This design was run with a modified .lib file in place of the original IHP SG13G2 PDK's. Gate delays, capacitances and power were changed (see the excerpt below), so these are not the results of the original IHP SG13G2. The PDK's .lef, .gds and wire RC files are unchanged.

==> src/rtl/alu_pkg.sv <==
// Shared constants and enums for the ALU operation sequencer and its result FIFO.
package alu_pkg;

  localparam int ALU_DATA_W     = 8;
  localparam int ALU_SEL_W      = 4;
  localparam int ALU_LAT_DEF    = 1;
  localparam int FIFO_DEPTH_DEF = 4;

  typedef enum logic [3:0] {
    ADD  = 4'd0,  SUB  = 4'd1,  MUL  = 4'd2,  DIV  = 4'd3,
    SHL  = 4'd4,  SHR  = 4'd5,  ROL  = 4'd6,  ROR  = 4'd7,
    MAC  = 4'd8,  AND  = 4'd9,  OR   = 4'd10, XOR  = 4'd11,
    NAND = 4'd12, NOR  = 4'd13, EQ   = 4'd14, LT   = 4'd15
  } alu_op_t;

  typedef enum logic [2:0] {
    IDLE    = 3'd0,
    ISSUE   = 3'd1,
    WAIT    = 3'd2,
    CAPTURE = 3'd3,
    PUSH    = 3'd4,
    DONE    = 3'd5
  } seq_state_t;

endpackage

==> src/rtl/alu_result_fifo.sv <==
// First-word fall-through FIFO (pointer + count) holding {opcode, result} pairs.
module alu_result_fifo #(
  parameter int WIDTH = 12,
  parameter int DEPTH = 4
) (
  input  logic             clk,
  input  logic             rst_n,
  input  logic             push,
  input  logic [WIDTH-1:0] push_data,
  input  logic             pop,
  output logic [WIDTH-1:0] pop_data,
  output logic             valid,
  output logic             full
);

  localparam int PTR_W = $clog2(DEPTH);

  logic [PTR_W-1:0] wr_ptr;
  logic [PTR_W-1:0] rd_ptr;
  logic [PTR_W:0]   count;
  logic [WIDTH-1:0] mem [DEPTH];
  logic             do_push;
  logic             do_pop;

  assign valid    = (count != '0);
  assign full     = (count == (PTR_W+1)'(DEPTH));
  assign do_pop   = pop && valid;
  // A full FIFO still accepts a write when the head leaves in the same cycle.
  assign do_push  = push && (!full || do_pop);
  assign pop_data = mem[rd_ptr];

  always_ff @(posedge clk or negedge rst_n) begin
    if (!rst_n) begin
      wr_ptr <= '0;
      rd_ptr <= '0;
      count  <= '0;
    end else begin
      if (do_push) wr_ptr <= wr_ptr + PTR_W'(1);
      if (do_pop)  rd_ptr <= rd_ptr + PTR_W'(1);
      case ({do_push, do_pop})
        2'b10:   count <= count + (PTR_W+1)'(1);
        2'b01:   count <= count - (PTR_W+1)'(1);
        default: count <= count;
      endcase
    end
  end

  always_ff @(posedge clk) begin
    if (do_push) mem[wr_ptr] <= push_data;
  end

endmodule

==> src/rtl/alu_op_sequencer.sv <==
// Drives the clocked ALU through an opcode range and streams {opcode, result} pairs out.
module alu_op_sequencer
  import alu_pkg::*;
#(
  parameter int DATA_W     = ALU_DATA_W,
  parameter int SEL_W      = ALU_SEL_W,
  parameter int ALU_LAT    = ALU_LAT_DEF,
  parameter int FIFO_DEPTH = FIFO_DEPTH_DEF
) (
  input  logic              clk,
  input  logic              rst_n,
  input  logic              start,
  input  logic [DATA_W-1:0] op_a_in,
  input  logic [DATA_W-1:0] op_b_in,
  input  logic [SEL_W-1:0]  first_sel,
  input  logic [SEL_W-1:0]  last_sel,
  output logic [DATA_W-1:0] A,
  output logic [DATA_W-1:0] B,
  output logic [SEL_W-1:0]  ALU_Sel,
  input  logic [DATA_W-1:0] ALU_out,
  output logic              res_valid,
  input  logic              res_ready,
  output logic [SEL_W-1:0]  res_sel,
  output logic [DATA_W-1:0] res_data,
  output logic              busy,
  output logic              done,
  output seq_state_t        dbg_state
);

  localparam int CNT_W = (ALU_LAT > 1) ? $clog2(ALU_LAT) : 1;

  // Handshake: a result leaves the FIFO on any clock edge where res_valid && res_ready;
  // res_valid never depends on res_ready, and the head stays stable until popped.
  seq_state_t        state, state_nxt;
  logic [SEL_W-1:0]  cur, last_q, hold_sel;
  logic [DATA_W-1:0] hold_data;
  logic [CNT_W-1:0]  wait_cnt;
  logic              fifo_full;
  logic              pop;
  logic              push_ok;
  logic              wait_over;

  assign pop       = res_valid && res_ready;
  assign push_ok   = (state == PUSH) && (!fifo_full || pop);
  assign wait_over = (wait_cnt == CNT_W'(ALU_LAT - 1));
  assign busy      = (state != IDLE);
  assign done      = (state == DONE);
  assign dbg_state = state;

  always_ff @(posedge clk or negedge rst_n) begin
    if (!rst_n) state <= IDLE;
    else        state <= state_nxt;
  end

  always_comb begin
    state_nxt = state;
    case (state)
      IDLE:    if (start) state_nxt = ISSUE;
      ISSUE:   state_nxt = WAIT;
      WAIT:    if (wait_over) state_nxt = CAPTURE;
      CAPTURE: state_nxt = PUSH;
      PUSH:    if (push_ok) state_nxt = (cur == last_q) ? DONE : ISSUE;
      DONE:    state_nxt = IDLE;
      default: state_nxt = IDLE;
    endcase
  end

  always_ff @(posedge clk or negedge rst_n) begin
    if (!rst_n) begin
      A         <= '0;
      B         <= '0;
      ALU_Sel   <= '0;
      cur       <= '0;
      last_q    <= '0;
      hold_sel  <= '0;
      hold_data <= '0;
      wait_cnt  <= '0;
    end else begin
      case (state)
        IDLE: if (start) begin
          A      <= op_a_in;
          B      <= op_b_in;
          cur    <= first_sel;
          last_q <= last_sel;
        end
        ISSUE: begin
          ALU_Sel  <= cur;
          wait_cnt <= '0;
        end
        WAIT: wait_cnt <= wait_cnt + CNT_W'(1);
        // Fixed dwell: the sample is taken ALU_LAT+1 cycles after ALU_Sel moved.
        CAPTURE: begin
          hold_sel  <= cur;
          hold_data <= ALU_out;
        end
        PUSH: if (push_ok && (cur != last_q)) cur <= cur + SEL_W'(1);
        default: ;
      endcase
    end
  end

  alu_result_fifo #(
    .WIDTH (SEL_W + DATA_W),
    .DEPTH (FIFO_DEPTH)
  ) u_fifo (
    .clk       (clk),
    .rst_n     (rst_n),
    .push      (push_ok),
    .push_data ({hold_sel, hold_data}),
    .pop       (res_ready),
    .pop_data  ({res_sel, res_data}),
    .valid     (res_valid),
    .full      (fifo_full)
  );

endmodule

==> config.mk <==
export PLATFORM = ihp-sg13g2
export DESIGN_NAME = alu_op_sequencer
export DESIGN_NICKNAME = d
export VERILOG_FILES = /design/src/rtl/alu_pkg.sv /design/src/rtl/alu_result_fifo.sv /design/src/rtl/alu_op_sequencer.sv
export SDC_FILE = /design/constraint.sdc
export NUM_CORES = 1
export LEC_CHECK = 0
export BUFFER_PORTS_ARGS = -buffer_cell sg13g2_buf_4
export CAP_MARGIN = 20
export CORE_ASPECT_RATIO = 1.25
export CORE_MARGIN = 24
export CORE_UTILIZATION = 35
export CTS_CLUSTER_DIAMETER = 80
export DETAILED_ROUTE_END_ITERATION = 8
export HOLD_SLACK_MARGIN = 0.03
export LIB_FILES = /design/modified/sg13g2_stdcell_typ_1p20V_25C.lib
export SLEW_MARGIN = 25
export SYNTH_ARGS = -nofsm -noshare
export SYNTH_HDL_FRONTEND = slang
export SYNTH_SLANG_ARGS = --single-unit
==> constraint.sdc <==
create_clock -name clk -period 4.7 [get_ports clk]
set_input_delay 0.705 -clock clk [delete_from_list [all_inputs] [get_ports clk]]
set_output_delay 0.705 -clock clk [all_outputs]
set_load 0.02 [all_outputs]
==> ihp-sg13g2_excerpts/config.mk <==
# From ihp-sg13g2/config.mk (excerpt)
# The design's config.mk overrides what is set with ?=.
export DONT_USE_CELLS += \
sg13g2_lgcp_1 \
sg13g2_sighold \
sg13g2_slgcp_1 \
sg13g2_dfrbp_2
export CORE_MARGIN ?= 17.5
export PLACE_DENSITY ?= 0.65
export MIN_ROUTING_LAYER    ?= Metal2
export MAX_ROUTING_LAYER    ?= Metal5
==> ihp-sg13g2_excerpts/tech.lef <==
# From ihp-sg13g2/lef/sg13g2_tech.lef (excerpt)
LAYER Metal1
  TYPE ROUTING ;
  DIRECTION HORIZONTAL ;
  PITCH 0.42 ;
  WIDTH 0.16 ;
END Metal1
LAYER Metal2
  TYPE ROUTING ;
  DIRECTION VERTICAL ;
  PITCH 0.48 ;
  WIDTH 0.20 ;
END Metal2
LAYER Metal3
  TYPE ROUTING ;
  DIRECTION HORIZONTAL ;
  PITCH 0.42 ;
  WIDTH 0.20 ;
END Metal3
LAYER Metal4
  TYPE ROUTING ;
  DIRECTION VERTICAL ;
  PITCH 0.48 ;
  WIDTH 0.20 ;
END Metal4
LAYER Metal5
  TYPE ROUTING ;
  DIRECTION HORIZONTAL ;
  PITCH 0.42 ;
  WIDTH 0.20 ;
END Metal5
# From ihp-sg13g2/lef/sg13g2_stdcell.lef (excerpt)
SITE CoreSite
  CLASS CORE ;
  SIZE 0.48 BY 3.78 ;
END CoreSite
==> ihp-sg13g2_excerpts/setRC.tcl <==
# From ihp-sg13g2/setRC.tcl (excerpt)
# kohm/um and pF/um, for estimates until the routed wires are extracted.
set_layer_rc -layer Metal2 -resistance 2.53519E-03 -capacitance 1.69121E-04
set_layer_rc -layer Metal3 -resistance 1.54329E-03 -capacitance 1.82832E-04
set_layer_rc -layer Metal4 -resistance 6.31424E-04 -capacitance 1.66454E-04
set_layer_rc -layer Metal5 -resistance 6.84051E-04 -capacitance 8.57431E-05
set_wire_rc -signal -resistance 2.07259E-03 -capacitance 1.73072E-04
set_wire_rc -clock -resistance 2.48603E-03 -capacitance 1.44812E-04
==> ihp-sg13g2_excerpts/modified/cells.lib <==
/* modified .lib: these are not the original PDK's values */
/* Excerpt of the modified library that the flow read. Cells: for some kinds of gate, the type with
   the most total area after synthesis of run 1. Some cells of the worst setup path after layout of
   run 1 are included. Delay tables are given for some arcs of that path, cut to the rows and
   columns near its slews and loads. Where several tables fit an arc's edges, the slowest sets its
   delay; tables that set no delay on this path are left out. The other tables are samples, cut to
   their first index points. Other cells, attributes and tables are omitted. */
/* /design/modified/sg13g2_stdcell_typ_1p20V_25C.lib (modified) */
library (sg13g2_stdcell_typ_1p20V_25C) {
  delay_model : table_lookup;
  capacitive_load_unit (1,pf);
  leakage_power_unit : "1pW";
  time_unit : "1ns";
  voltage_unit : "1V";
  input_threshold_pct_fall : 50;
  input_threshold_pct_rise : 50;
  nom_voltage : 1.2;
  output_threshold_pct_fall : 50;
  output_threshold_pct_rise : 50;
  slew_lower_threshold_pct_fall : 20;
  slew_lower_threshold_pct_rise : 20;
  slew_upper_threshold_pct_fall : 80;
  slew_upper_threshold_pct_rise : 80;
  power_lut_template (POWER_7x7ds1) {
    variable_1 : input_transition_time;
    variable_2 : total_output_net_capacitance;
  }
  lu_table_template (TIMING_DELAY_7x7ds1) {
    variable_1 : input_net_transition;
    variable_2 : total_output_net_capacitance;
  }
  power_lut_template (passive_POWER_7x1ds1) {
    variable_1 : input_transition_time;
  }
  cell (sg13g2_a21oi_1) {
    area : 9.072;
    cell_leakage_power : 246.126;
    pin (Y) {
      direction : "output";
      function : "!((A1*A2)+B1)";
      timing () {
        related_pin : "A1";
        timing_sense : negative_unate;
        timing_type : combinational;
        cell_rise (TIMING_DELAY_7x7ds1) {
          index_1 ("0.0186, 0.0966, 0.174");
          index_2 ("0.001, 0.0234");
          values ( \
            "0.0722417, 0.275203", \
            "0.111878, 0.325189", \
            "0.133574, 0.367216" \
          );
        }
      }
    }
    pin (A1) {
      direction : "input";
      capacitance : 0.00229058;
    }
    pin (A2) {
      direction : "input";
      capacitance : 0.00231761;
    }
    pin (B1) {
      direction : "input";
      capacitance : 0.0021875;
    }
  }
  cell (sg13g2_and3_1) {
    area : 12.7008;
    cell_leakage_power : 177.461;
    pin (X) {
      direction : "output";
      function : "(A*B*C)";
      timing () {
        related_pin : "A";
        timing_sense : positive_unate;
        timing_type : combinational;
        cell_rise (TIMING_DELAY_7x7ds1) {
          index_1 ("0.0186, 0.0966");
          index_2 ("0.001, 0.0234");
          values ( \
            "0.101587, 0.187024", \
            "0.137521, 0.223534" \
          );
        }
      }
    }
    pin (A) {
      direction : "input";
      capacitance : 0.00251036;
    }
    pin (B) {
      direction : "input";
      capacitance : 0.00248927;
    }
    pin (C) {
      direction : "input";
      capacitance : 0.00249726;
    }
  }
  cell (sg13g2_buf_1) {
    area : 7.2576;
    pin (X) {
      direction : "output";
      function : "A";
      timing () {
        related_pin : "A";
        timing_sense : positive_unate;
        timing_type : combinational;
        cell_rise (TIMING_DELAY_7x7ds1) {
          index_1 ("0.174, 0.3294");
          index_2 ("0.0648, 0.108, 0.18");
          values ( \
            "0.478086, 0.678775, 1.01353", \
            "0.530721, 0.731174, 1.06561" \
          );
        }
      }
    }
    pin (A) {
      direction : "input";
      capacitance : 0.00203705;
    }
  }
  cell (sg13g2_buf_4) {
    area : 14.5152;
    pin (X) {
      direction : "output";
      function : "A";
      timing () {
        related_pin : "A";
        timing_sense : positive_unate;
        timing_type : combinational;
        cell_fall (TIMING_DELAY_7x7ds1) {
          index_1 ("0.0186, 0.0966");
          index_2 ("0.001, 0.0936");
          values ( \
            "0.104282, 0.211499", \
            "0.166741, 0.275642" \
          );
        }
      }
    }
    pin (A) {
      direction : "input";
      capacitance : 0.00333193;
    }
  }
  cell (sg13g2_buf_8) {
    area : 23.5872;
    cell_leakage_power : 1600.11;
    pin (X) {
      direction : "output";
      function : "A";
    }
    pin (A) {
      direction : "input";
      capacitance : 0.0077092;
    }
  }
  cell (sg13g2_dfrbpq_1) {
    area : 48.9888;
    cell_leakage_power : 1036.35;
    pin (Q) {
      direction : "output";
      function : "IQ";
      timing () {
        related_pin : "CLK";
        timing_sense : non_unate;
        timing_type : rising_edge;
        cell_rise (TIMING_DELAY_7x7ds1) {
          index_1 ("0.0186, 0.0966");
          index_2 ("0.039, 0.0648, 0.108");
          values ( \
            "0.24898, 0.316537, 0.428907", \
            "0.284946, 0.352167, 0.464611" \
          );
        }
      }
    }
    pin (CLK) {
      direction : "input";
      capacitance : 0.00301895;
      internal_power () {
        rise_power (passive_POWER_7x1ds1) {
          index_1 ("0.0186, 0.0966");
          values ( \
            "0.00872697, 0.0084218" \
          );
        }
      }
    }
    pin (D) {
      direction : "input";
      capacitance : 0.00154739;
    }
    pin (RESET_B) {
      direction : "input";
      capacitance : 0.00554446;
    }
    ff (IQ,IQN) {
      clear : "RESET_B'";
      clocked_on : "CLK";
      next_state : "D";
    }
  }
  cell (sg13g2_inv_1) {
    area : 5.4432;
    cell_leakage_power : 147.427;
    pin (Y) {
      direction : "output";
      function : "!(A)";
      timing () {
        related_pin : "A";
        timing_sense : negative_unate;
        timing_type : combinational;
        cell_rise (TIMING_DELAY_7x7ds1) {
          index_1 ("0.0186, 0.0966");
          index_2 ("0.001, 0.0234");
          values ( \
            "0.0326979, 0.134986", \
            "0.0633351, 0.202533" \
          );
        }
      }
    }
    pin (A) {
      direction : "input";
      capacitance : 0.00243733;
    }
  }
  cell (sg13g2_mux2_1) {
    area : 18.144;
    cell_leakage_power : 374.435;
    pin (X) {
      direction : "output";
      function : "(!S*A0)+(S*A1)";
      internal_power () {
        related_pin : "S";
        rise_power (POWER_7x7ds1) {
          index_1 ("0.0186, 0.0966");
          index_2 ("0.001, 0.0234");
          values ( \
            "0.00553683, 0.005769", \
            "0.00548111, 0.00570151" \
          );
        }
      }
    }
    pin (A0) {
      direction : "input";
      capacitance : 0.00286397;
    }
    pin (A1) {
      direction : "input";
      capacitance : 0.00297115;
    }
    pin (S) {
      direction : "input";
      capacitance : 0.00520182;
    }
  }
  cell (sg13g2_mux4_1) {
    area : 38.1024;
    pin (X) {
      direction : "output";
      function : "(A0*(!S0*!S1))+(A1*(S0*!S1))+(A2*(!S0*S1))+(A3*(S0*S1))";
      timing () {
        related_pin : "S0";
        timing_sense : negative_unate;
        timing_type : combinational;
        when : "(A2 * !A3 * S1)";
        cell_fall (TIMING_DELAY_7x7ds1) {
          index_1 ("0.3294, 0.6408, 1.263");
          index_2 ("0.001, 0.0234");
          values ( \
            "0.33247, 0.422657", \
            "0.394653, 0.48514", \
            "0.484947, 0.576035" \
          );
        }
      }
    }
    pin (A0) {
      direction : "input";
      capacitance : 0.00286587;
    }
    pin (A1) {
      direction : "input";
      capacitance : 0.00284253;
    }
    pin (A2) {
      direction : "input";
      capacitance : 0.00286448;
    }
    pin (A3) {
      direction : "input";
      capacitance : 0.00292809;
    }
    pin (S0) {
      direction : "input";
      capacitance : 0.00849624;
    }
    pin (S1) {
      direction : "input";
      capacitance : 0.00516859;
    }
  }
  cell (sg13g2_nand2_1) {
    area : 7.2576;
    cell_leakage_power : 171.428;
    pin (Y) {
      direction : "output";
      function : "!(A*B)";
      timing () {
        related_pin : "A";
        timing_sense : negative_unate;
        timing_type : combinational;
        cell_rise (TIMING_DELAY_7x7ds1) {
          index_1 ("0.0186, 0.0966");
          index_2 ("0.001, 0.0234, 0.039");
          values ( \
            "0.0361216, 0.138108, 0.206853", \
            "0.0694919, 0.205926, 0.277123" \
          );
        }
      }
    }
    pin (A) {
      direction : "input";
      capacitance : 0.00271277;
    }
    pin (B) {
      direction : "input";
      capacitance : 0.00279943;
    }
  }
  cell (sg13g2_nor4_2) {
    area : 21.7728;
    cell_leakage_power : 329.233;
    pin (Y) {
      direction : "output";
      function : "!(A+B+C+D)";
      timing () {
        related_pin : "A";
        timing_sense : negative_unate;
        timing_type : combinational;
        cell_rise (TIMING_DELAY_7x7ds1) {
          index_1 ("0.0186, 0.0966, 0.174");
          index_2 ("0.001, 0.0468, 0.078");
          values ( \
            "0.11454, 0.397697, 0.587609", \
            "0.14076, 0.424484, 0.615077", \
            "0.157913, 0.444604, 0.635413" \
          );
        }
      }
    }
    pin (A) {
      direction : "input";
      capacitance : 0.00552852;
    }
    pin (B) {
      direction : "input";
      capacitance : 0.00548847;
    }
    pin (C) {
      direction : "input";
      capacitance : 0.00544518;
    }
    pin (D) {
      direction : "input";
      capacitance : 0.00531261;
    }
  }
  cell (sg13g2_o21ai_1) {
    area : 9.072;
    cell_leakage_power : 139.304;
    pin (Y) {
      direction : "output";
      function : "!((A1+A2)*B1)";
      timing () {
        related_pin : "A1";
        timing_sense : negative_unate;
        timing_type : combinational;
        cell_rise (TIMING_DELAY_7x7ds1) {
          index_1 ("0.0186, 0.0966, 0.174");
          index_2 ("0.001, 0.0234");
          values ( \
            "0.0835519, 0.279534", \
            "0.119185, 0.32004", \
            "0.142355, 0.354706" \
          );
        }
      }
      internal_power () {
        related_pin : "B1";
        rise_power (POWER_7x7ds1) {
          index_1 ("0.0186, 0.0966");
          index_2 ("0.001, 0.0234, 0.039");
          values ( \
            "0.00126008, 0.0016422, 0.00163653", \
            "0.00114597, 0.00146658, 0.00149558" \
          );
        }
      }
    }
    pin (A1) {
      direction : "input";
      capacitance : 0.00364127;
    }
    pin (A2) {
      direction : "input";
      capacitance : 0.00360785;
    }
    pin (B1) {
      direction : "input";
      capacitance : 0.0034664;
    }
  }
  cell (sg13g2_or2_1) {
    area : 9.072;
    cell_leakage_power : 237.833;
    pin (X) {
      direction : "output";
      function : "(A+B)";
      timing () {
        related_pin : "A";
        timing_sense : positive_unate;
        timing_type : combinational;
        cell_rise (TIMING_DELAY_7x7ds1) {
          index_1 ("0.0186, 0.0966, 0.174");
          index_2 ("0.001, 0.0234, 0.039");
          values ( \
            "0.0670764, 0.145586, 0.197271", \
            "0.111301, 0.190433, 0.242182", \
            "0.139821, 0.219988, 0.271688" \
          );
        }
      }
    }
    pin (A) {
      direction : "input";
      capacitance : 0.0025675;
    }
    pin (B) {
      direction : "input";
      capacitance : 0.002389;
    }
  }
  cell (sg13g2_tiehi) {
    area : 7.2576;
    cell_leakage_power : 89.4218;
    pin (L_HI) {
      direction : "output";
      function : "1";
    }
  }
  cell (sg13g2_xnor2_1) {
    area : 14.5152;
    cell_leakage_power : 307.732;
    pin (Y) {
      direction : "output";
      function : "!(A^B)";
      timing () {
        related_pin : "A";
        timing_sense : non_unate;
        timing_type : combinational;
        cell_rise (TIMING_DELAY_7x7ds1) {
          index_1 ("0.0186, 0.0966, 0.174");
          index_2 ("0.001, 0.0234");
          values ( \
            "0.0783304, 0.268438", \
            "0.11799, 0.31476", \
            "0.142628, 0.354768" \
          );
        }
      }
    }
    pin (A) {
      direction : "input";
      capacitance : 0.00432878;
    }
    pin (B) {
      direction : "input";
      capacitance : 0.003918;
    }
  }
}
# results with the modified .lib
* Yosys cells after proc, flatten, opt, wreduce, memory -nomap -nowiden
Memory sizes are Yosys's and may differ from the RTL's.
Cells that the tools add are included.
** Operators by class
- $add $sub $neg :: 6
- Eq/ne operators :: 14
- Muxes and demuxes :: 12
- Reductions and logical operators :: 15
** Operators with widths (number)
- case mux 3 bit (5 select lines) :: 1
- two-way mux 3 bit :: 4
- equality test 3 bit, second input constant :: 3
- two-way mux 4 bit :: 2
- case mux 4 bit (2 select lines) :: 1
- equality test 3 x 2 -> 1 bit, second input constant :: 2
- != test 2 bit, second input constant :: 3
- case mux 3 bit (2 select lines) :: 1
- AND reduction 3 bit :: 2
- nonzero test 2 bit :: 3
- nonzero test 3 bit :: 2
- adder 2 x 1 -> 2 bit, second input constant :: 2
- adder 4 x 1 -> 4 bit, second input constant :: 1
- equality test 4 bit :: 1
- logical AND 1 bit :: 4
- != test 4 bit :: 1
- adder 3 x 1 -> 3 bit, second input constant :: 1
- equality test 3 x 1 -> 1 bit, second input constant :: 1
- logical NOT 3 bit :: 1
- subtractor 3 x 1 -> 3 bit, second input constant :: 1
- equality test 2 x 1 -> 1 bit, second input constant :: 1
- equality test 2 bit, second input constant :: 1
- two-way mux 1 bit :: 2
- != test 2 x 1 -> 1 bit, second input constant :: 1
- 5 further kinds :: 5
** Word-level totals
- Register bits after elaboration :: 51
- Memory bits (writable) :: 48
- Bits of input ports :: 36
- Output and inout port bits :: 38
- Memories :: 1
** Memories
- u_fifo.mem :: depth 4, bits a word 12, rd ports 1, clocked after memory_dff 0, wr ports 1, line alu_result_fifo.sv:21 : logic [WIDTH-1:0] mem [DEPTH];

* Logic depth before layout (Yosys ltp)
Gate-level depths: netlist of run 1.
- Depth after elaboration :: 7
- Gate-level depth with buffers :: 8
- Gate-level depth less buffers :: 5

* Hierarchy
A second synthesis of run 1 with hierarchy kept.
** Second synthesis, totals
- Cells, all modules :: 313
- Area total of the unflattened synthesis :: 8054.1 um^2
** By module, submodules not included
- alu_result_fifo :: times used 1, cells each 165, area an instance 4604.9 um^2, seq. area each 2694.4 um^2
- alu_op_sequencer :: times used 1, cells each 148, area an instance 3449.2 um^2, seq. area each 2155.5 um^2

* Worst setup path after synthesis of run 1
No wires, ideal clock.
- Path kind :: input to register
- Start point :: in res_ready
- End point :: mem u_fifo.mem[3][1]
- Setup time :: 0.116 ns
- Arrival time :: 1.906 ns
- Data required time :: 4.584 ns
- Path slack :: 2.678 ns
- Stages on the path :: 6
- Path buffers :: 2
- Cell sequence :: buf_2 nor4_2 nand3b_1 or2_1 buf_8 mux2_1
** On the way
- Word-level cells in the longest chain between the ends :: 6
** Ends and longest elaborated chain
- start: declaration :: line alu_op_sequencer.sv:22 : input logic res_ready,
- logical AND 1 bit (*) :: line alu_result_fifo.sv:27, alu_op_sequencer.sv:43
- logical OR 1 bit (*) :: line alu_result_fifo.sv:29, alu_op_sequencer.sv:44
- logical AND 1 bit :: line alu_op_sequencer.sv:44 : assign push_ok = (state == PUSH) && (!fifo_full || pop);
- logical AND 1 bit (*) :: line alu_result_fifo.sv:29 : assign do_push = push && (!full || do_pop);
- two-way mux 1 bit (*) :: line alu_result_fifo.sv:49 : if (do_push) mem[wr_ptr] <= push_data;
- two-way mux 1 bit (not written as such) (*) :: line alu_result_fifo.sv:49
- end: declaration :: line alu_result_fifo.sv:21
Every way passes the cells marked *; elsewhere a longest branch is shown, timed or not.

* Worst setup path after layout of run 1
- Start point :: reg u_fifo.rd_ptr[0]
- End point :: out res_sel[0]
** On the way
- Word-level cells in the longest chain between the ends :: 1
** Ends and longest elaborated chain
- start: declaration :: line alu_result_fifo.sv:19 : logic [PTR_W-1:0] rd_ptr;
- start signal: assignment :: line alu_result_fifo.sv:39 : if (do_pop) rd_ptr <= rd_ptr + PTR_W'(1);
- memory read (4 x 12 bit)
- end: declaration :: line alu_op_sequencer.sv:23 : output logic [SEL_W-1:0] res_sel,
Every way passes these cells.

* Cells and area after synthesis of run 1, for the excerpt's cell types
** Cells by type
- dfrbpq_1 :: number 99, area of all instances 4849.9 um^2
- mux2_1 :: number 77, area of all instances 1397.1 um^2
- mux4_1 :: number 12, area of all instances 457.2 um^2
- o21ai_1 :: number 19, area of all instances 172.4 um^2
- nand2_1 :: number 17, area of all instances 123.4 um^2
- buf_8 :: number 4, area of all instances 94.3 um^2
- xnor2_1 :: number 5, area of all instances 72.6 um^2
- nor4_2 :: number 3, area of all instances 65.3 um^2
- inv_1 :: number 11, area of all instances 59.9 um^2
- a21oi_1 :: number 6, area of all instances 54.4 um^2
- buf_1 :: number 6, area of all instances 43.5 um^2
- and3_1 :: number 1, area of all instances 12.7 um^2
- or2_1 :: number 1, area of all instances 9.1 um^2
- tiehi :: number 1, area of all instances 7.3 um^2
- other types (15) :: number 51, area of all instances 526.1 um^2
- all cells :: number 313, area of all instances 7945.1 um^2

* Cell delays on the worst setup path of the routed design of run 1
With extracted wires. A load is pins plus wire; the timer also models wire resistance, so a delay can differ from the table's value at that load.
** Start of the path
- Path kind :: register to output
- Launch clock arrival :: 0.5048 ns
** Arcs
- dfrbpq_1 :: timing arc CLK->Q, edge in and out rise->rise, wire delay to the input 0.0000 ns, input transition 0.0554 ns, load 0.0636 pF, cell delay 0.3297 ns, arrival at the output 0.8345 ns
- buf_1 :: timing arc A->X, edge in and out rise->rise, wire delay to the input 0.0002 ns, input transition 0.2454 ns, load 0.0686 pF, cell delay 0.5188 ns, arrival at the output 1.3535 ns
- mux4_1 :: timing arc S0->X, edge in and out rise->fall, wire delay to the input 0.0016 ns, input transition 0.4730 ns, load 0.0085 pF, cell delay 0.3915 ns, arrival at the output 1.7465 ns
- buf_4 :: timing arc A->X, edge in and out fall->fall, wire delay to the input 0.0002 ns, input transition 0.0700 ns, load 0.0225 pF, cell delay 0.1704 ns, arrival at the output 1.9171 ns
** At the end point
- Arrival time :: 1.9175 ns
- Data required time :: 3.9950 ns
- Path slack :: 2.0775 ns

# results with the modified .lib
==> results.tsv, run 1 <==
stage	metric	value	unit
cts	root_buffer	buf_8	
cts	cts_buffer_depth	2	
timing	rsz0062_at_grt	false	
cts	cts_made_buffers	17	
placement	place_inst	439	
run	drv_cap	0	
synthesis	yosysTopAreaCell	dfrbpq_1	
timing	timing.fmax	381.3	MHz
finish	final_nets	494	
synthesis	netlist.area_leader.share	61.04	%
setup_path	worstPathMaxFanout	7	
synthesis	synth_seq_cells	99	
global_route	grt_overflow_total	0	
timing	drv_fanout	1	
cts	cts_hold_buf	0	
placement	place_congestion	0.5172	
floorplanning	io_pins	74	
status	status	finished with violations	
pwr	p_leak	1314	nW
cts	cts.repair.resized	0	
timing	finalClockSkew	0.004671	ns
synthesis	syn-cell-area	7945	µm²
global_route	grt_first_pass_wirelength	22.12	mm
drt	final_antenna_net_count	0	
synthesis	syn_inst	313	
setup_path	slowest_stage	buf_1	
setup_path	path_delay_family	buffers and inverters	
synthesis	synth_most_common_cell	dfrbpq_1	
floorplanning	initial_utilization	36.37	%
setup_path	crit_path_start_kind	flip-flop	
timing	setup_viol	0	
finish	layout-drive-gt1-share	23.45	%
finish	fin_cells	469	
setup_path	path_class	flip-flop to output pin	
synthesis	synthTopCellsByArea	dfrbpq_1 61%, mux2_1 18%, mux4_1 5.8%	
drt	dr_total_vias	2726	
timing	period_share	55.80	%
global_route	grt_pass1_vias	3035	
setup_path	path_buf_inv	2	
synthesis	ys.flop_type	dfrbpq_1	
pwr	p_total	2.857	mW
drt	wl	14.20	mm
drt	wl_metal4	93	µm
finish	multiInputGateArea	2827	µm²
global_route	grt_max_degree	17	
floorplanning	dieArea	39560	µm²
drt	wl_metal2	7.931	mm
finish	area_delta_synth_final	29.00	%
cts	cts_tree	done	
status	failed_checks	max-fanout violations	
placement	post-place-ws	2.206	ns
floorplanning	die_y	216.5	µm
drt	wl_metal3	6.171	mm
timing	setup_slack	2.078	ns
drt	top_layer_used	Metal4	
timing	hold_viol_final	0	
cts	cts.clk_slew.worst_paths	0.06	ns
synthesis	synth-warning-count	1	
setup_path	cp.required	3.99	ns
finish	post-route-util	46.92	%
synthesis	syn_avg_cell_area	25.38	µm²
floorplanning	core	21850	µm²
timing	fin_setup_tns	0	ns
setup_path	slowest_delay	0.52	ns
global_route	antenna_found_initial	0	
drt	wl_per_cell	30.27	µm
finish	n_antenna_cell	0	
timing	period_needed	2.623	ns
finish	ff_latch_area	4850	µm²
hold_path	hold_class	flip-flop to flip-flop	
setup_path	reg2reg_slack	2.61	ns
cts	clkLatencyLatePin	0.51	ns
finish	fillers	1197	
floorplanning	tap_cells	0	
drt	drt_iter0_drc	117	
cts	clock_sinks	99	
floorplanning	placementRows	43	
synthesis	synth_commonest_cells	99 x dfrbpq_1, 77 x mux2_1, 19 x o21ai_1	
timing	worst_slew_pin_slew	0.5617	ns
synthesis	ys_seq_area_share	61.04	%
setup_path	path_cells	buf_1 -> mux4_1 -> buf_4	
global_route	grt_usage	5.036	%
setup_path	arrival	1.92	ns
floorplanning	die-width	182.8	µm
cts	postCtsSetupBuffers	0	
drt	drt_first_pass_iters	4	
cts	htree_levels	4	
drt	remaining_drc_errors	0	
timing	slew_viol_final	0	
pwr	ir_worst_vdd	2.207	mV
drt	post_drt_via_cell_ratio	5.812	
placement	place_hpwl	11.00	mm
timing	relSlewSlack	77.60	%
synthesis	synth_cell_types	29	
setup_path	cp-end-kind	output pin	
placement	io_buffers	73	
pwr	power_density	278.7	nW/µm²
-- cell usage in the layout (no fill, tap or decap) --
| master | synthesis | routed |
|---|---|---|
| dfrbpq_1 | 99 | 99 |
| buf_4 | 0 | 86 |
| mux2_1 | 77 | 77 |
| tiehi | 1 | 48 |
| buf_1 | 6 | 23 |
| o21ai_1 | 19 | 19 |
| nand2_1 | 17 | 17 |
| buf_16 | 0 | 16 |
| mux4_1 | 12 | 12 |
| inv_1 | 11 | 11 |
| nand3_1 | 10 | 10 |
| a21oi_1 | 6 | 6 |
| nand3b_1 | 5 | 5 |
| xnor2_1 | 5 | 5 |
| nor2_1 | 5 | 5 |
| xor2_1 | 5 | 5 |
| nor3_1 | 4 | 4 |
| nor4_2 | 3 | 3 |
| nand4_1 | 3 | 3 |
| a22oi_1 | 3 | 3 |
| nor2_2 | 2 | 2 |
| a21o_1 | 2 | 2 |
| and3_1 | 1 | 1 |
| and2_2 | 1 | 1 |
| nand2_2 | 1 | 1 |
| or2_1 | 1 | 1 |
| nor4_1 | 1 | 1 |
| and2_1 | 1 | 1 |
| nand2b_1 | 1 | 1 |
| buf_8 | 4 | 1 |
-- cell type report --
class,instances,share of cell area [%]
clock buffers,30,9.152
inverters,11,0.5842
multi-input cells,185,27.58
flip-flops and latches,99,47.32
tie cells,48,3.399
repair buffers,96,11.97
-- routing by layer --
metal	up-vias	global-route usage, %
Metal5	-	0
Metal4	0	0
Metal3	16	8.028
Metal2	1240	12.58
Metal1	1470	-
-- logic make-up after synthesis --
group	count (synthesis)	synth area share, %
flip-flops	99	61.04
multiplexers	89	23.34
AND/OR/NAND/NOR	56	6.828
AO/OA/AOI/OAI	30	3.584
buffers and inverters	28	3.288
XOR/XNOR	10	1.827
other	1	0.09135
-- worst reg2reg max path, stage delays in order, from the launching register on --
cell,delay (ns)
dfrbpq_1,0.21
inv_1,0.15
nor4_2,0.38
nand3b_1,0.31
or2_1,0.28
buf_1,0.40
mux2_1,0.26
-- stage by stage --
stage | instance area [µm²] | hold slack, ns
finish | 10250 | 0.3247
global placement | 9312 | 0.3096
global route | 10250 | 0.3331
CTS | 10250 | 0.3281
floorplan | 8286 | 0.2962
detailed placement | 9312 | 0.3132
-- flip-flops by register name, indices dropped and copies added (netlist names) --
signal         cells
A                  8
ALU_Sel            4
B                  8
cur                4
dbg_state          3
hold_data          8
hold_sel           4
last_q             4
u_fifo.count       3
u_fifo.mem        48
u_fifo.rd_ptr      2
u_fifo.wr_ptr      2
wait_cnt           1
-- power by group --
group          internal [mW]  total (mW)  switching [mW]
Combinational          0.340       0.726           0.386
Sequential              1.32        1.51           0.193
Clock                  0.359       0.617           0.257
-- path summary, 6_finish.rpt --
| path | from | end | cells after the start |
|---|---|---|---|
| worst max-delay path | u_fifo.rd_ptr[0] | res_sel[0] | 3 |
| worst min-delay path | B[2] | B[2] | 1 |
| worst max register to register | u_fifo.count[2] | u_fifo.mem[3][9] | 6 |
| worst min register to register | B[2] | B[2] | 1 |
| max in group asynchronous | rst_n | ALU_Sel[2] | 4 |
| min in group asynchronous | rst_n | B[2] | 1 |
No activity file was read; power rests on OpenSTA's default activity.
==> run 2: changes to the inputs <==
==> constraint.sdc (replaced) <==
create_clock -name clk -period 2.6 [get_ports clk]
set_input_delay 0.39 -clock clk [delete_from_list [all_inputs] [get_ports clk]]
set_output_delay 0.39 -clock clk [all_outputs]
set_load 0.02 [all_outputs]
# results with the modified .lib
==> results.tsv, run 2 (synthesis results as in run 1) <==
stage	metric	value	unit
cts	cts.clk_slew.worst_paths	0.06	ns
floorplanning	die-width	182.8	µm
status	status	finished with violations	
drt	remaining_drc_errors	0	
setup_path	path_buf_inv	2	
drt	wl_metal4	107	µm
floorplanning	io_pins	74	
drt	drt_iter0_drc	107	
global_route	grt_first_pass_wirelength	21.46	mm
drt	dr_total_vias	2719	
timing	timing.fmax	474.6	MHz
timing	slew_viol_final	0	
cts	cts_made_buffers	17	
pwr	power_density	500.2	nW/µm²
timing	worst_slew_pin_slew	0.5406	ns
finish	n_antenna_cell	0	
cts	cts.repair.resized	0	
pwr	ir_worst_vdd	4.175	mV
floorplanning	initial_utilization	36.37	%
global_route	grt_usage	4.899	%
placement	dpl-instance-area	9353	µm²
global_route	grt_pass1_vias	2929	
finish	final_common_cell	dfrbpq_1	
placement	place_congestion	0.5236	
setup_path	crit_path_start_kind	flip-flop	
timing	period_needed	2.107	ns
timing	setup_viol	0	
finish	largest_reg_flops	48	
pwr	p_comb_share	25.5	%
finish	area_delta_synth_final	29.53	%
setup_path	path_class	flip-flop to output pin	
drt	wl_metal2	7.487	mm
placement	io_buffers	73	
pwr	swShare	28.92	%
cts	clkLatencyLatePin	0.51	ns
finish	top_register	u_fifo.mem	
cts	htree_levels	4	
finish	final_nets	494	
floorplanning	dieArea	39560	µm²
finish	design_area	10290	µm²
pwr	p_int	3.658	mW
drt	wl_per_cell	29.53	µm
cts	clock_sinks	99	
timing	rsz0062_at_grt	false	
timing	drv_fanout	1	
cts	root_buffer	buf_8	
global_route	grt_max_degree	17	
finish	layout-drive-gt1-share	24.95	%
setup_path	cp.required	2.21	ns
setup_path	path_cells	buf_1 -> mux4_1 -> buf_4	
floorplanning	placementRows	43	
status	failed_checks	max-fanout violations	
cts	cts_tree	done	
cts	cts_buffer_depth	2	
floorplanning	core	21850	µm²
hold_path	hold_class	primary input to flip-flop	
floorplanning	tap_cells	0	
timing	finalClockSkew	0.005601	ns
timing	hold_viol_final	0	
setup_path	worstPathMaxFanout	8	
pwr	p_total	5.148	mW
finish	fin_cells	469	
timing	setup_slack	0.4928	ns
timing	fin_setup_tns	0	ns
cts	postCtsSetupBuffers	0	
pwr	p_seq_share	53.0	%
global_route	grt_overflow_total	0	
drt	final_antenna_net_count	0	
setup_path	slowest_stage	buf_1	
cts	cts_hold_buf	0	
drt	drt_first_pass_iters	4	
pwr	power_switching	1.489	mW
drt	wl	13.85	mm
finish	final_cell_mix	99 x dfrbpq_1, 86 x buf_4, 77 x mux2_1	
placement	post-place-ws	0.4948	ns
drt	wl_metal3	6.253	mm
placement	place_inst	439	
floorplanning	die_y	216.5	µm
drt	post_drt_via_cell_ratio	5.797	
placement	place_hpwl	10.90	mm
setup_path	arrival	1.72	ns
timing	period_share	81.05	%
setup_path	slowest_delay	0.49	ns
run	drv_cap	0	
setup_path	path_delay_family	buffers and inverters	
pwr	clkPwrFrac	21.5	%
setup_path	cp-end-kind	output pin	
global_route	antenna_found_initial	0	
timing	relSlewSlack	78.44	%
pwr	p_leak	1313	nW
[run 2: cell count changes in the layout (fill, tap and decap cells not counted)]
cell / delta
buf_1: -7
buf_2: +5
buf_8: +2
[run 2: power by group through the flow]
| stage | combinational [mW] | clock, mW | sequential (mW) |
|---|---|---|---|
| floorplan | 0.810 | 0 | 2.72 |
| global placement | 1.32 | 0 | 2.75 |
| detailed placement | 1.35 | 0 | 2.77 |
| CTS | 1.35 | 1.14 | 2.74 |
| global route | 1.46 | 1.20 | 2.80 |
| finish | 1.31 | 1.11 | 2.73 |
[run 2: path summary, 6_finish.rpt]
check / endpoint / cells past startpoint / slack (ns) / start
setup / recovery: res_data[6] / 3 / 0.49 / u_fifo.rd_ptr[1]
max in group asynchronous: u_fifo.wr_ptr[0] / 3 / 1.57 / rst_n
hold reg to reg: u_fifo.mem[3][8] / 1 / 0.32 / u_fifo.mem[3][8]
hold / removal: A[6] / 2 / 0.12 / op_a_in[6]
setup reg to reg: u_fifo.mem[3][4] / 6 / 0.67 / u_fifo.count[2]
min in group asynchronous: last_q[1] / 1 / 0.17 / rst_n
[run 2: cell type report]
cell class | count | area (µm²)
fill | 1203 | 11550
clock buffer | 30 | 938.0
inverter | 11 | 59.88
sequential | 99 | 4850
multi-input combinational | 185 | 2827
timing repair buffer | 96 | 1268
tie | 48 | 348.4
[run 2: worst register-to-register path: cells and delay by family, from the launching register on]
family	cells	stage delay, ns
AND/OR/NAND/NOR	3	0.94
flip-flops	1	0.20
buffers and inverters	2	0.46
multiplexers	1	0.22
[run 2: layer usage]
layer | GRT usage, % | up-vias | share of wire, %
Metal5 | 0 | - | 0
Metal4 | 0 | 0 | 0.77
Metal3 | 7.731 | 23 | 45
Metal1 | - | 1472 | -
Metal2 | 12.34 | 1224 | 54
[run 2: metrics by stage]
| step | hold WS (ns) | utilization (%) |
|---|---|---|
| 2_1_floorplan | 0.2962 | - |
| 3_3_place_gp | 0.3081 | 42.82 |
| 3_5_place_dp | 0.3097 | 42.82 |
| 4_1_cts | 0.09329 | 47.11 |
| 5_1_grt | 0.07673 | 47.11 |
| 6_report | 0.1171 | 47.11 |
==> run 3: changes to the inputs <==
--- a/config.mk
+++ b/config.mk
@@ -5,6 +5,7 @@
 export SDC_FILE = /design/constraint.sdc
 export NUM_CORES = 1
 export LEC_CHECK = 0
+export ABC_AREA = 1
 export BUFFER_PORTS_ARGS = -buffer_cell sg13g2_buf_4
 export CAP_MARGIN = 20
 export CORE_ASPECT_RATIO = 1.25
==> constraint.sdc (replaced) <==
create_clock -name clk -period 1.86 [get_ports clk]
set_input_delay 0.279 -clock clk [delete_from_list [all_inputs] [get_ports clk]]
set_output_delay 0.279 -clock clk [all_outputs]
set_load 0.02 [all_outputs]
# results with the modified .lib
==> results.tsv, run 3 <==
stage	metric	value	unit
synthesis	synth_seq_cells	99	
finish	area_delta_synth_final	38.98	%
finish	layout-drive-gt1-share	29.53	%
cts	cts_buffer_depth	2	
setup_path	cp-end-kind	output pin	
floorplanning	die_y	220.9	µm
cts	clock_sinks	99	
hold_path	hold_end	dbg_state[2]	
cts	htree_levels	4	
timing	period_needed	1.815	ns
finish	top_register	u_fifo.mem	
setup_path	reg2reg_to	u_fifo.mem[1][10]	
setup_path	slowest_stage	buf_4	
setup_path	arrival	1.54	ns
finish	largest_reg_flops	48	
drt	dr_total_vias	3555	
timing	rsz0062_at_grt	true	
cts	cts_made_buffers	17	
floorplanning	core	23510	µm²
global_route	grt_max_degree	17	
floorplanning	initial_utilization	35.59	%
synthesis	ys.flop_type	dfrbpq_1	
timing	timing.fmax	551.1	MHz
pwr	clkPwrFrac	20.1	%
timing	hold_viol_final	0	
timing	fin_setup_tns	0	ns
pwr	ir_worst_vdd	7.856	mV
global_route	antenna_found_initial	0	
drt	final_antenna_net_count	0	
setup_path	worstPathMaxFanout	7	
cts	clkLatencyLatePin	0.51	ns
cts	cts_tree	done	
timing	finalClockSkew	0.007433	ns
timing	timing.hold.ws	0.09413	ns
hold_path	hp-start	start	
timing	period_share	97.56	%
finish	final_common_cell	dfrbpq_1	
floorplanning	tap_cells	0	
drt	wl	15.96	mm
floorplanning	dieArea	41160	µm²
setup_path	r2r_cells	8	
floorplanning	die-width	186.3	µm
global_route	grt_usage	5.459	%
synthesis	synth_most_common_cell	dfrbpq_1	
synthesis	syn-cell-area	8370	µm²
placement	place_congestion	0.5686	
timing	worst_slew_pin_slew	0.4960	ns
pwr	power_switching	2.563	mW
timing	setup_viol	0	
finish	n_antenna_cell	0	
pwr	p_int	5.158	mW
synthesis	netlist.area_leader.share	57.95	%
status	failed_checks	max-fanout violations	
timing	slew_viol_final	0	
pwr	power_density	663.9	nW/µm²
drt	drt_iter0_drc	111	
hold_path	hold_class	primary input to flip-flop	
pwr	swShare	33.19	%
setup_path	path_delay_family	buffers and inverters	
pwr	p_comb_share	32.0	%
global_route	grt_overflow_total	0	
setup_path	reg2reg_slack	0.26	ns
finish	final_nets	682	
setup_path	cp.required	1.58	ns
finish	post-route-util	49.47	%
timing	drv_fanout	1	
synthesis	yosysTopAreaCell	dfrbpq_1	
floorplanning	placementRows	45	
synthesis	syn_inst	455	
hold_path	hold_depth	4	
global_route	grt_first_pass_wirelength	25.05	mm
drt	remaining_drc_errors	0	
cts	cts.clk_slew.worst_paths	0.06	ns
placement	io_buffers	73	
synthesis	synthTopCellsByArea	dfrbpq_1 58%, nor2_1 8.2%, mux2_1 6.3%	
timing	relSlewSlack	80.22	%
pwr	p_leak	1404	nW
synthesis	synth_commonest_cells	99 x dfrbpq_1, 94 x nor2_1, 49 x a21oi_1	
setup_path	r2r-start	dbg_state[1]	
placement	place_hpwl	12.31	mm
cts	root_buffer	buf_8	
setup_path	path_class	flip-flop to output pin	
run	drv_cap	0	
synthesis	synth_cell_types	22	
pwr	p_seq_share	47.9	%
floorplanning	io_pins	74	
drt	wl_per_cell	24.30	µm
status	status	finished with violations	
drt	drt_first_pass_iters	4	
synthesis	ys_seq_area_share	57.95	%
setup_path	slowest_delay	0.26	ns
setup_path	path_buf_inv	3	
global_route	grt_pass1_vias	3838	
synthesis	synth-warning-count	1	
setup_path	path_cells	inv_8 -> buf_8 -> nand2_1 -> a22oi_1 -> buf_4	
finish	final_cell_mix	97 x dfrbpq_1, 94 x nor2_1, 85 x buf_4	
drt	post_drt_via_cell_ratio	5.411	
synthesis	syn_avg_cell_area	18.40	µm²
setup_path	crit_path_start_kind	flip-flop	
-- run 3: changes by cell type in the layout (fill, tap and decap cells not counted), sizes merged, moves of 18 or more --
cell         change
nor2            +90
a21oi           +79
o21ai           -19
inv             +30
buf             +18
mux2            -48
dlygate4sd3     +29
-- run 3: worst max path at each step --
stage	from	end	cells past startpoint
2_1_floorplan	u_fifo.rd_ptr[0]	res_data[3]	5
3_3_place_gp	res_ready	u_fifo.mem[0][3]	10
3_5_place_dp	res_ready	u_fifo.mem[0][2]	10
4_1_cts	u_fifo.rd_ptr[1]	res_data[4]	5
5_1_grt	u_fifo.rd_ptr[0]	res_data[2]	5
6_report	u_fifo.rd_ptr[0]	res_sel[1]	5
-- run 3: cell type report --
| cell class | count | area [µm²] |
|---|---|---|
| inverter | 41 | 246.8 |
| multi-input combinational | 296 | 3086 |
| timing repair buffer | 143 | 2159 |
| clock buffer | 30 | 938.0 |
| sequential | 99 | 4854 |
| fill | 1295 | 11880 |
| tie | 48 | 348.4 |
-- run 3: worst register-to-register path, stage delays in order (launching register included) --
cell	delay (ns)
dfrbpq_1	0.22
nor2_2	0.09
nand2_2	0.14
nor2_2	0.16
inv_4	0.09
nor3_2	0.15
buf_1	0.36
nor2_1	0.10
a21oi_1	0.16
-- run 3: kinds of logic (layout without fill, tap and decap cells) --
family          Yosys count  in the layout  synth area share, %
xor+xnor                  6              6                1.041
compound gates           98             98                13.24
flops                    99             99                57.95
buf+inv                  59            214                5.918
simple gates            163            163                15.48
mux                      29             29                6.287
other cells               1             48              0.08672
-- run 3: layer usage --
metal	wire length (µm)	vias up	track usage (%)
Metal1	-	1932	-
Metal2	8637	1593	13.38
Metal3	7215	30	8.912
Metal4	109	0	0
Metal5	0	-	0
-- run 3: stage by stage --
step	cells	setup slack [ns]	area [µm²]	total power [mW]
after floorplan	502	0.4323	8711	4.990
after global placement	596	0.1638	9936	5.918
after detailed placement	596	0.1149	9936	6.003
after CTS	654	0.02131	11460	7.688
after global routing	657	-0.08192	11630	8.243
final	657	0.04540	11630	7.723
-- run 3: power by group through the flow --
| stage | Sequential, mW | Combinational [mW] | Clock [mW] |
|---|---|---|---|
| final | 3.70 | 2.47 | 1.56 |
| after global routing | 3.79 | 2.78 | 1.67 |
| after CTS | 3.69 | 2.41 | 1.58 |
| after detailed placement | 3.70 | 2.30 | 0 |
| after global placement | 3.68 | 2.24 | 0 |
| after floorplan | 3.70 | 1.29 | 0 |
-- run 3: repair_timing --
| item | CTS | global route |
|---|---|---|
| hold buffers | 28 | 1 |
| setup endpoints to repair | 12 | 11 |
| setup buffers | 0 | 2 |
| gates resized for setup | 22 | 22 |
| pin swaps | 1 | 8 |
| hold endpoints to repair | 28 | 1 |
